`config.mk`:
```
export PLATFORM = asap7
export DESIGN_NAME = count_display_driver
export DESIGN_NICKNAME = d
export VERILOG_FILES = /design/src/rtl/display_pkg.sv /design/src/rtl/bin2bcd9.sv /design/src/rtl/count_display_driver.sv
export SDC_FILE = /design/constraint.sdc
export NUM_CORES = 1
export LEC_CHECK = 0
export BUFFER_PORTS_ARGS = -buffer_cell BUFx4_ASAP7_75t_R
export CORE_UTILIZATION = 45
export CORNER = BC
export CTS_CLUSTER_DIAMETER = 30
export DETAILED_ROUTE_END_ITERATION = 7
export PLACE_DENSITY_LB_ADDON = 0.25
export SYNTH_ARGS = -nofsm -noshare
export SYNTH_HDL_FRONTEND = slang
export SYNTH_SLANG_ARGS = --single-unit
```
`constraint.sdc`:
```
# times in ps, capacitances in fF
create_clock -name clk -period 654 [get_ports clk]
set_clock_uncertainty 15 [all_clocks]
set_input_delay 130.8 -clock clk [delete_from_list [all_inputs] [get_ports clk]]
set_output_delay 130.8 -clock clk [all_outputs]
set_load 0.5 [all_outputs]
```
`src/rtl/display_pkg.sv`:
```
// display_pkg: shared constants for the count display driver.
//   - Active-low 7-segment codes {g,f,e,d,c,b,a} for digits, 'U', 'd' and blank.
//   - Conversion FSM state encoding.
//   - Digit-index width for the four-digit scan.
//   - seg_decode(): BCD nibble to segment code.
package display_pkg;

    localparam logic [6:0] SEG_0     = 7'b1000000;
    localparam logic [6:0] SEG_1     = 7'b1111001;
    localparam logic [6:0] SEG_2     = 7'b0100100;
    localparam logic [6:0] SEG_3     = 7'b0110000;
    localparam logic [6:0] SEG_4     = 7'b0011001;
    localparam logic [6:0] SEG_5     = 7'b0010010;
    localparam logic [6:0] SEG_6     = 7'b0000010;
    localparam logic [6:0] SEG_7     = 7'b1111000;
    localparam logic [6:0] SEG_8     = 7'b0000000;
    localparam logic [6:0] SEG_9     = 7'b0010000;
    localparam logic [6:0] SEG_U     = 7'b1000001;
    localparam logic [6:0] SEG_D     = 7'b0100001;
    localparam logic [6:0] SEG_BLANK = 7'b1111111;

    localparam int DIG_IDX_W = 2;

    typedef enum logic [1:0] {
        IDLE   = 2'd0,
        LOAD   = 2'd1,
        SHIFT  = 2'd2,
        UPDATE = 2'd3
    } conv_state_t;

    function automatic logic [6:0] seg_decode(input logic [3:0] d);
        case (d)
            4'd0:    return SEG_0;
            4'd1:    return SEG_1;
            4'd2:    return SEG_2;
            4'd3:    return SEG_3;
            4'd4:    return SEG_4;
            4'd5:    return SEG_5;
            4'd6:    return SEG_6;
            4'd7:    return SEG_7;
            4'd8:    return SEG_8;
            4'd9:    return SEG_9;
            default: return SEG_BLANK;
        endcase
    endfunction

endpackage

```
`src/rtl/bin2bcd9.sv`:
```
// bin2bcd9: sequential double-dabble converter, 9-bit binary to three BCD digits.
//   clk, reset   : clock, asynchronous active-high reset
//   start        : request a conversion (honoured only in IDLE)
//   bin          : binary value, captured in LOAD
//   load         : high during LOAD (caller latches its reference copy here)
//   done         : high during UPDATE; hundreds/tens/ones are valid then
//   hundreds/tens/ones : BCD result
module bin2bcd9
    import display_pkg::*;
(
    input  logic       clk,
    input  logic       reset,
    input  logic       start,
    input  logic [8:0] bin,
    output logic       load,
    output logic       done,
    output logic [3:0] hundreds,
    output logic [3:0] tens,
    output logic [3:0] ones
);

    conv_state_t state, state_nxt;
    logic [3:0]  iter;
    logic [8:0]  shreg;
    logic [11:0] acc;
    logic [11:0] acc_adj;

    always_ff @(posedge clk or posedge reset) begin
        if (reset) begin
            state <= IDLE;
            iter  <= '0;
            shreg <= '0;
            acc   <= '0;
        end else begin
            state <= state_nxt;
            case (state)
                LOAD: begin
                    shreg <= bin;
                    acc   <= '0;
                    iter  <= '0;
                end
                SHIFT: begin
                    // adjust-then-shift; the MSB of the binary word enters the BCD LSB
                    acc   <= {acc_adj[10:0], shreg[8]};
                    shreg <= {shreg[7:0], 1'b0};
                    iter  <= iter + 4'd1;
                end
                default: ;
            endcase
        end
    end

    always_comb begin
        acc_adj = acc;
        for (int n = 0; n < 3; n++) begin
            if (acc[n*4 +: 4] >= 4'd5)
                acc_adj[n*4 +: 4] = acc[n*4 +: 4] + 4'd3;
        end
    end

    always_comb begin
        state_nxt = state;
        case (state)
            IDLE:    if (start) state_nxt = LOAD;
            LOAD:    state_nxt = SHIFT;
            SHIFT:   if (iter == 4'd8) state_nxt = UPDATE;
            UPDATE:  state_nxt = IDLE;
            default: state_nxt = IDLE;
        endcase
    end

    assign load     = (state == LOAD);
    assign done     = (state == UPDATE);
    assign hundreds = acc[11:8];
    assign tens     = acc[7:4];
    assign ones     = acc[3:0];

endmodule

```
`src/rtl/count_display_driver.sv`:
```
// count_display_driver: shows a 9-bit count and its direction on a four-digit
// multiplexed 7-segment display (digits 2..0 = decimal value, digit 3 = 'U'/'d').
//   SCAN_DIV : clk cycles per digit slot (>= 2)
//   LZB      : 1 = blank leading zeros of hundreds/tens
//   clk, reset : clock, asynchronous active-high reset
//   count    : value to display, 0..511
//   updown   : 1 = up ('U'), 0 = down ('d'), used live
//   seg      : segments {g,f,e,d,c,b,a}, active-low
//   an       : digit anodes, active-low, an[0] rightmost
//   dp       : decimal point, active-low, always off
module count_display_driver
    import display_pkg::*;
#(
    parameter int SCAN_DIV = 50000,
    parameter bit LZB      = 1'b1
) (
    input  logic       clk,
    input  logic       reset,
    input  logic [8:0] count,
    input  logic       updown,
    output logic [6:0] seg,
    output logic [3:0] an,
    output logic       dp
);

    localparam int DIV_W = $clog2(SCAN_DIV);

    logic [8:0] last;
    logic       load, done;
    logic [3:0] bcd_h, bcd_t, bcd_o;
    logic [3:0] hund, tens, ones;

    bin2bcd9 u_conv (
        .clk      (clk),
        .reset    (reset),
        .start    (count != last),
        .bin      (count),
        .load     (load),
        .done     (done),
        .hundreds (bcd_h),
        .tens     (bcd_t),
        .ones     (bcd_o)
    );

    always_ff @(posedge clk or posedge reset) begin
        if (reset) begin
            last <= '0;
            hund <= '0;
            tens <= '0;
            ones <= '0;
        end else begin
            if (load)
                last <= count;
            if (done) begin
                hund <= bcd_h;
                tens <= bcd_t;
                ones <= bcd_o;
            end
        end
    end

    // Scan: idx is the digit to show at the next tick; sel is the digit being shown.
    // Showing idx before advancing makes the first slot after reset digit 0.
    logic [DIV_W-1:0]     div;
    logic                 tick;
    logic [DIG_IDX_W-1:0] idx, sel, sel_nxt;
    logic                 active, active_nxt;
    logic [3:0]           nib;
    logic                 blank;
    logic [6:0]           seg_nxt;
    logic [3:0]           an_nxt;

    assign tick = (div == DIV_W'(SCAN_DIV - 1));

    always_comb begin
        sel_nxt    = tick ? idx : sel;
        active_nxt = active | tick;
        nib        = ones;
        blank      = 1'b0;
        case (sel_nxt)
            2'd0: nib = ones;
            2'd1: begin
                nib   = tens;
                blank = LZB && (hund == 4'd0) && (tens == 4'd0);
            end
            2'd2: begin
                nib   = hund;
                blank = LZB && (hund == 4'd0);
            end
            2'd3: nib = 4'd0;
        endcase
        if (!active_nxt)
            seg_nxt = SEG_BLANK;
        else if (sel_nxt == 2'd3)
            seg_nxt = updown ? SEG_U : SEG_D;
        else if (blank)
            seg_nxt = SEG_BLANK;
        else
            seg_nxt = seg_decode(nib);
        an_nxt = active_nxt ? ~(4'b0001 << sel_nxt) : 4'hF;
    end

    always_ff @(posedge clk or posedge reset) begin
        if (reset) begin
            div    <= '0;
            idx    <= '0;
            sel    <= '0;
            active <= 1'b0;
            seg    <= SEG_BLANK;
            an     <= 4'hF;
        end else begin
            div    <= tick ? '0 : div + DIV_W'(1);
            if (tick)
                idx <= idx + 2'd1;
            sel    <= sel_nxt;
            active <= active_nxt;
            seg    <= seg_nxt;
            an     <= an_nxt;
        end
    end

    assign dp = 1'b1;

endmodule

```
==> flow_summary.ini, run 1 <==
[power_and_ir_drop]
comb_power_share = 0.447
p_sw_uw = 285.6
p_sw_frac = 0.3812
ir_worst_vdd_uv = 3063
p_leak_uw = 0.03530
p_int_uw = 463.7
clkPwrFrac = 0.149
power.density_nw_per_um2 = 10450
seqPwrFrac = 0.404

[setup_path]
critical_path_class = register to register
r2r_setup_slack_ps = 268
timing.rr.start = u_conv.state[0]$_DFFE_PP0P_
crit_path_end_kind = register
cp.arrival_ps = 406
crit_fanout = 34
regToRegEndpoint = u_conv.shreg[7]$_DFFE_PP0P_
worstRegToRegCells = 4
start_kind = register
cp.required_ps = 673

[final_layout]
ff_latch_area_um2 = 30.33
finish.net_count = 532
final_util = 0.5200
area_delta_synth_final_pct = 12.02
drive_gt1_frac = 0.2748
multi_input_area_um2 = 29.09
num_antenna_cells = 0
layout.cells.non_filler = 610
nFillCells = 703

[run_status]
run_status = finished, final reports clean

[sta]
relSlewSlack = 0.4109
rsz0062_at_grt = no
fin_crit_ps = 386.4
setup_tns_ps = 0
period_share = 0.5908
hold_viol = 0
fmax_mhz = 2588
worst_pin_slew_ps = 188.5
hold_ws_ps = 24.52
setup_viol = 0
drv_slew = 0

[detailed_routing]
drc = 0
ant_nets = 0
routed-wl-m4_um = 61
wl_m2_um = 396
drt_pre_antenna_iters = 3
wl_per_cell_um = 1.630
drtIter0Drc = 117
finalWirelength_um = 994
viasPerCell = 6.592
wl_m3_um = 515
vias = 4021

[die]
ioPinCount = 24
coreArea_um2 = 137.9
die_x_um = 13.93
die_area_um2 = 194.0
die_h_um = 13.93
rows = 43
start_util = 0.4642

[cts]
clockBufferDepth = 2
htreeDepth = 3
cts_buffers = 9
cts_tree = done
clock-sinks = 80
cts_resized = 0
post-cts-setup-buffers = 0
hold_buffers = 0
clk_pin_slew_ps = 17
clock_latency_ps = 47
cts-root-buf = BUFx4

[synthesis]
async_reset_ff_frac = 1.000
synth_area_leaders = DFFASRHQNx1, NAND2x1, AO21x1
synthFlopType = DFFASRHQNx1
synth_largest_area_cell = DFFASRHQNx1
synth_cell_types = 40
syn_area_per_cell_um2 = 0.1475
synth_seq_cells = 80
ys_seq_area_frac = 0.4737
yosysTopAreaCellShare = 0.4737
syn_area_um2 = 64.02
synth_most_common_cell = DFFASRHQNx1
synth_cells = 434
synth_warnings = 1
synthTopCellsByCount = DFFASRHQNx1, INVx1, NAND2x1, AO21x1, BUFx2

[global_routing]
grt_max_degree = 69
grt_usage = 0.06522
grt_first_pass_wirelength_mm = 1.670
grt_pass1_vias = 3627
grt_remaining_overflow = 0

[placed_design]
place.gp.congestion = 0.5015
dp_hpwl_um = 680.5
dp_cells = 595
io_buffers = 22

[min_path]
hold_start = ones[0]$_DFFE_PP0P_
min_to = ones[0]$_DFFE_PP0P_
min_path_type = register to register
hold_depth = 1

[flow_run]
max-cap-violations = 0
stage by stage:
stage | cell area, um^2 | total power, uW | setup WS [ps]
2_1_floorplan | 67.52 | 625.5 | 286.6
3_3_place_gp | 70.20 | 636.1 | 273.3
3_5_place_dp | 70.20 | 641.6 | 269.0
4_1_cts | 71.72 | 752.3 | 265.0
5_1_grt | 71.72 | 778.1 | 247.1
6_report | 71.72 | 749.4 | 267.6
worst max path at each step:
stage               depth (start not counted)                           to  slack, ps                        start
floorplan                                   1              an[0]$_DFF_PP1_        287                        reset
global placement                            4  u_conv.shreg[7]$_DFFE_PP0P_        273  u_conv.state[0]$_DFFE_PP0P_
detailed placement                          4  u_conv.shreg[7]$_DFFE_PP0P_        269  u_conv.state[0]$_DFFE_PP0P_
CTS                                         4  u_conv.shreg[7]$_DFFE_PP0P_        265  u_conv.state[0]$_DFFE_PP0P_
global route                                4  u_conv.shreg[7]$_DFFE_PP0P_        247  u_conv.state[0]$_DFFE_PP0P_
finish                                      4  u_conv.shreg[7]$_DFFE_PP0P_        268  u_conv.state[0]$_DFFE_PP0P_
final cells by class:
| type | instances | share of cell area |
|---|---|---|
| Tap cell | 86 | 0.03497 |
| Tie cell | 81 | 0.04940 |
| Clock buffer | 15 | 0.02114 |
| Timing Repair Buffer | 24 | 0.03375 |
| Inverter | 50 | 0.03232 |
| Multi-Input combinational cell | 274 | 0.4056 |
| Sequential cell | 80 | 0.4229 |
metal layers:
layer,GRT usage,vias to the layer above,part of all wire
M5,0.02226,0,0.020
M7,0,-,0
M1,-,1575,-
M3,0.1321,143,0.52
M2,0.1455,2284,0.40
M6,0,0,0
M4,0.01970,19,0.061
worst max-delay path, stage by stage, from the launching register on:
cell and delay (ps):
DFFASRHQNx1 120, INVx1 88, NAND2x1 95, OA22x2 34, OA21x2 16
power by group through the flow:
stage                     Combinational [uW]  Sequential (uW)  Clock [uW]
after floorplan                          351              275           0
after global placement                   330              306           0
after detailed placement                 334              308           0
after CTS                                335              303         114
after global routing                     351              307         119
final                                    335              303         112
flip-flops by register name, summed over array words and instances, names as in the netlist:
name,count
active,1
an,4
div,16
hund,4
idx,2
last,9
ones,4
seg,7
sel,2
tens,4
u_conv.acc,12
u_conv.iter,4
u_conv.shreg,9
u_conv.state,2
kinds of logic after synthesis:
| group | Yosys count | share of synthesized area |
|---|---|---|
| xor gates and xnor gates | 19 | 0.04760 |
| and+or+nand+nor | 131 | 0.1863 |
| other | 1 | 0.0006832 |
| buffers and inverters | 79 | 0.07128 |
| DFF | 80 | 0.4737 |
| adders and majority gates | 1 | 0.002050 |
| AOI/OAI and AO/OA | 123 | 0.2184 |
layout by cell type, fill, tap and decap left out, drive strengths merged, types with 2 or more instances in the layout:
cell type / n
NAND2: 35
AOI21: 7
AO22: 3
OR4: 5
OA22: 2
OAI22: 10
OA211: 11
BUF: 39
TIEHI: 81
AO32: 6
DFFASRHQN: 80
OR3: 20
AO221: 10
AOI211: 2
XNOR2: 12
AO21: 35
OR5: 4
XOR2: 7
OA21: 26
OAI21: 9
NOR2: 16
AND4: 8
OR2: 10
AND3: 11
AND2: 21
INV: 50
Power figures use the tool's default switching activity.
==> inputs of run 2 (changes only) <==
==> constraint.sdc (replaced) <==
# times in ps, capacitances in fF
create_clock -name clk -period 350 [get_ports clk]
set_clock_uncertainty 15 [all_clocks]
set_input_delay 70 -clock clk [delete_from_list [all_inputs] [get_ports clk]]
set_output_delay 70 -clock clk [all_outputs]
set_load 0.5 [all_outputs]
==> flow_summary.ini, run 2 (synthesis results as in run 1) <==
[sta]
setup_tns_ps = 0
relSlewSlack = 0.5810
fin_crit_ps = 330.4
drv_slew = 0
finalWorstSetupSlack_ps = 19.55
rsz0062_at_grt = no
setup_viol = 0
fmax_mhz = 3026
period_share = 0.9441
hold_viol = 0
worst_pin_slew_ps = 134.1

[detailed_routing]
viasPerCell = 6.655
drtIter0Drc = 82
ant_nets = 0
wl_per_cell_um = 1.619
drc = 0
finalWirelength_um = 994
vias = 4086
drt_pre_antenna_iters = 3

[placed_design]
pre_cts_slack_ps = 24.75
dp_cells = 598
dp_hpwl_um = 693.3
place.gp.congestion = 0.5053
io_buffers = 22

[power_and_ir_drop]
p_total_uw = 1438
comb_power_share = 0.442
p_int_uw = 897.4
p_sw_uw = 540.7
power.density_nw_per_um2 = 19840
p_leak_uw = 0.03607
seqPwrFrac = 0.388
clkPwrFrac = 0.170
p_sw_frac = 0.3759
ir_worst_vdd_uv = 5186

[cts]
hold_buffers = 0
clk_pin_slew_ps = 19
cts_resized = 0
cts-root-buf = BUFx4
clockBufferDepth = 2
clock-sinks = 80
htreeDepth = 3
cts_buffers = 9
post-cts-setup-buffers = 0
cts_tree = done
clock_latency_ps = 47

[final_layout]
drive_gt1_frac = 0.2803
layout_common_cells = TIEHIx1, DFFASRHQNx1, INVx1
final_common_cell = TIEHIx1
finish.net_count = 535
num_antenna_cells = 0
area_delta_synth_final_pct = 13.23
top_register = div
reg_top3 = div: 16 flops, u_conv.acc: 12 flops
layout.cells.non_filler = 614
nFillCells = 719
largest_register_ffs = 16
final_util = 0.5256

[setup_path]
critical_path_class = register to register
start_kind = register
startpoint = div[1]$_DFF_PP0_
timing.rr.start = div[1]$_DFF_PP0_
crit_path_end_kind = register
crit_fanout = 10
cp.arrival_ps = 359
cp.required_ps = 378

[min_path]
hold_start = ones[0]$_DFFE_PP0P_
min_path_type = register to register

[global_routing]
use_m3 = 0.1407
use_m4 = 0.02011
grt_usage = 0.06771
grt_pass1_vias = 3770
grt_first_pass_wirelength_mm = 1.736
grt-busiest-layer = M2
grt_max_degree = 59
grt_remaining_overflow = 0
grtUsagem2 = 0.1484

[die]
rows = 43
start_util = 0.4642
die_h_um = 13.93
die_x_um = 13.93
coreArea_um2 = 137.9
die_area_um2 = 194.0
ioPinCount = 24

[run_status]
run_status = finished, final reports clean

[flow_run]
max-cap-violations = 0
-- run 2: changes by cell type in the layout (fill, tap and decap cells not counted) --
cell    change
BUFx2       -3
BUFx3       +1
BUFx6f      +2
BUFx8       +3
INVx4       +1
-- run 2: critical path: stages, from the launching register on --
cell and delay, ps:
DFFASRHQNx1 54, OR4x2 43, OR4x1 33, OA21x2 22, OR2x2 30, INVx8 12, AOI211x1 22, OR4x1 32
AO221x2 31, AO221x2 27
-- run 2: layout make-up --
cell class / instances / area [um^2] / share of cell area
timing repair buffer: 27 / 2.799 / 0.03862
clock inverter: 1 / 0.08748 / 0.001207
sequential: 80 / 30.33 / 0.4183
clock buffer: 15 / 1.823 / 0.02514
multi-input combinational: 274 / 29.09 / 0.4012
tie: 81 / 3.543 / 0.04887
inverter: 50 / 2.318 / 0.03198
tap: 86 / 2.508 / 0.03459
-- run 2: power groups by stage --
stage	Combinational (uW)	Clock [uW]	Sequential, uW
4_1_cts	637	247	559
2_1_floorplan	656	0	513
5_1_grt	670	258	567
3_5_place_dp	636	0	568
3_3_place_gp	629	0	566
6_report	636	244	558
-- run 2: path summary, 6_finish.rpt --
| path | cells past startpoint | slack, ps | end |
|---|---|---|---|
| setup / recovery | 9 | 20 | seg[3]$_DFF_PP1_ |
| hold / removal | 1 | 24 | ones[0]$_DFFE_PP0P_ |
| setup reg to reg | 9 | 20 | seg[3]$_DFF_PP1_ |
| hold reg to reg | 1 | 24 | ones[0]$_DFFE_PP0P_ |
| max in group asynchronous | 3 | 220 | last[8]$_DFFE_PP0P_ |
| min in group asynchronous | 2 | 25 | div[4]$_DFF_PP0_ |
-- run 2: stage by stage --
stage                     hold slack (ps)  area [um^2]
after global routing                23.47        72.49
final                               24.33        72.49
after CTS                           24.38        72.49
after global placement              24.11        70.58
after detailed placement            24.28        70.58
after floorplan                     22.52        67.52
-- run 2: metal layers --
metal	share of wire	up-vias	wire length, um
M5	0.020	0	20
M6	0	0	0
M4	0.056	21	56
M1	-	1582	-
M3	0.53	136	524
M2	0.39	2347	392
M7	0	-	0
==> inputs of run 3 (changes only) <==
--- a/config.mk
+++ b/config.mk
@@ -6,6 +6,8 @@
 export NUM_CORES = 1
 export LEC_CHECK = 0
 export BUFFER_PORTS_ARGS = -buffer_cell BUFx4_ASAP7_75t_R
+export CELL_PAD_IN_SITES_DETAIL_PLACEMENT = 1
+export CELL_PAD_IN_SITES_GLOBAL_PLACEMENT = 1
 export CORE_UTILIZATION = 45
 export CORNER = BC
 export CTS_CLUSTER_DIAMETER = 30
==> flow_summary.ini, run 3 (synthesis results as in run 1) <==
[die]
ioPinCount = 24
die_area_um2 = 194.0
die_h_um = 13.93
rows = 43
die_x_um = 13.93
start_util = 0.4642
coreArea_um2 = 137.9

[sta]
relSlewSlack = 0.5935
fmax_mhz = 3021
setup_viol = 0
setup_tns_ps = 0
hold_viol = 0
rsz0062_at_grt = no
fin_crit_ps = 331.0
drv_slew = 0
period_share = 0.9458
worst_pin_slew_ps = 130.1

[power_and_ir_drop]
power.density_nw_per_um2 = 19870
p_leak_uw = 0.03603
ir_worst_vdd_uv = 5011
p_total_uw = 1440

[setup_path]
slowest_delay_ps = 53
cp_slowest_cell = DFFASRHQNx1
timing.rr.start = div[1]$_DFF_PP0_
startpoint = div[1]$_DFF_PP0_
cp.required_ps = 379
crit_fanout = 10
r2r_setup_slack_ps = 19
crit_family = simple AND/OR/NAND/NOR gates
crit_path_end_kind = register
cp.arrival_ps = 360
start_kind = register
crit_chain = OR4x2 > OR4x1 > OA21x2 > OR2x2 > INVx8 > AOI211x1 > OR4x1 > AO221x2 > AO221x2
path_buf_inv = 1
critical_path_class = register to register

[final_layout]
final_util = 0.5255
num_antenna_cells = 0
ff_latch_area_um2 = 30.33
area_delta_synth_final_pct = 13.21
final_area_um2 = 72.48
drive_gt1_frac = 0.2830
final_common_cell = TIEHIx1
nFillCells = 940
layout.cells.non_filler = 616
largest_register_ffs = 16
layout_common_cells = TIEHIx1, DFFASRHQNx1, INVx1
reg_top3 = div: 16 flops, u_conv.acc: 12 flops
top_register = div
multi_input_area_um2 = 29.09
finish.net_count = 537

[detailed_routing]
ant_nets = 0
drc = 0
finalWirelength_mm = 1.093
drt_pre_antenna_iters = 2
viasPerCell = 6.701
vias = 4128
drtIter0Drc = 75
wl_per_cell_um = 1.774

[global_routing]
grt_pass1_vias = 4062
grt_remaining_overflow = 0
grt_usage = 0.07434
grt_max_degree = 43
grt_first_pass_wirelength_mm = 1.891

[placed_design]
dp_cells = 600
dp_hpwl_um = 793
place.gp.congestion = 0.5125
post_dp_cell_area_um2 = 70.64
io_buffers = 22

[cts]
cts_tree = done
cts_resized = 0
clockBufferDepth = 2
hold_buffers = 0
htreeDepth = 3
clk_pin_slew_ps = 20
cts_buffers = 9
clock_latency_ps = 48
clock-sinks = 80
cts-root-buf = BUFx4
post-cts-setup-buffers = 0

[flow_run]
max-cap-violations = 0

[run_status]
run_status = finished, final reports clean

[min_path]
min_path_type = input pin to async pin
run 3: cell types whose count changed in the layout (fill, tap and decap cells not counted), sizes merged:
cell,before,now
INV,51,55
BUF,42,40
run 3: cell type report:
cell class	instances	area share
sequential	80	0.4184
multi-input combinational	274	0.4013
tie	81	0.04888
timing repair buffer	29	0.03943
tap	86	0.03460
inverter	50	0.03199
clock buffer	11	0.01911
clock inverter	5	0.006236
run 3: final timing paths:
kind	to	depth (start not counted)
worst max-delay path	seg[3]$_DFF_PP1_	9
worst min-delay path	div[15]$_DFF_PP0_	2
worst max register to register	seg[3]$_DFF_PP1_	9
worst min register to register	ones[0]$_DFFE_PP0P_	1
max in group asynchronous	u_conv.shreg[3]$_DFFE_PP0P_	3
min in group clk	ones[0]$_DFFE_PP0P_	1
run 3: through the flow:
| step | hold slack, ps | worst slack (ps) |
|---|---|---|
| finish | 23.25 | 18.97 |
| global route | 22.10 | 8.834 |
| CTS | 23.56 | 19.03 |
| detailed placement | 25.09 | 23.47 |
| global placement | 24.45 | 28.42 |
| floorplan | 22.52 | 36.26 |
run 3: report_power, final:
part / total [uW] / switching (uW) / leakage, uW / internal [uW]
clock network: 240 / 130 / 0.00148 / 110
logic: 647 / 313 / 0.0254 / 335
registers: 552 / 119 / 0.00917 / 433
total: 1440 / 562 / 0.0360 / 878
run 3: routing by layer:
metal	global-route usage	share of wire	wire length, um
M7	0	0	0
M6	0	0	0
M5	0.02333	0.019	21
M4	0.01723	0.046	50
M3	0.1625	0.54	594
M2	0.1580	0.39	426
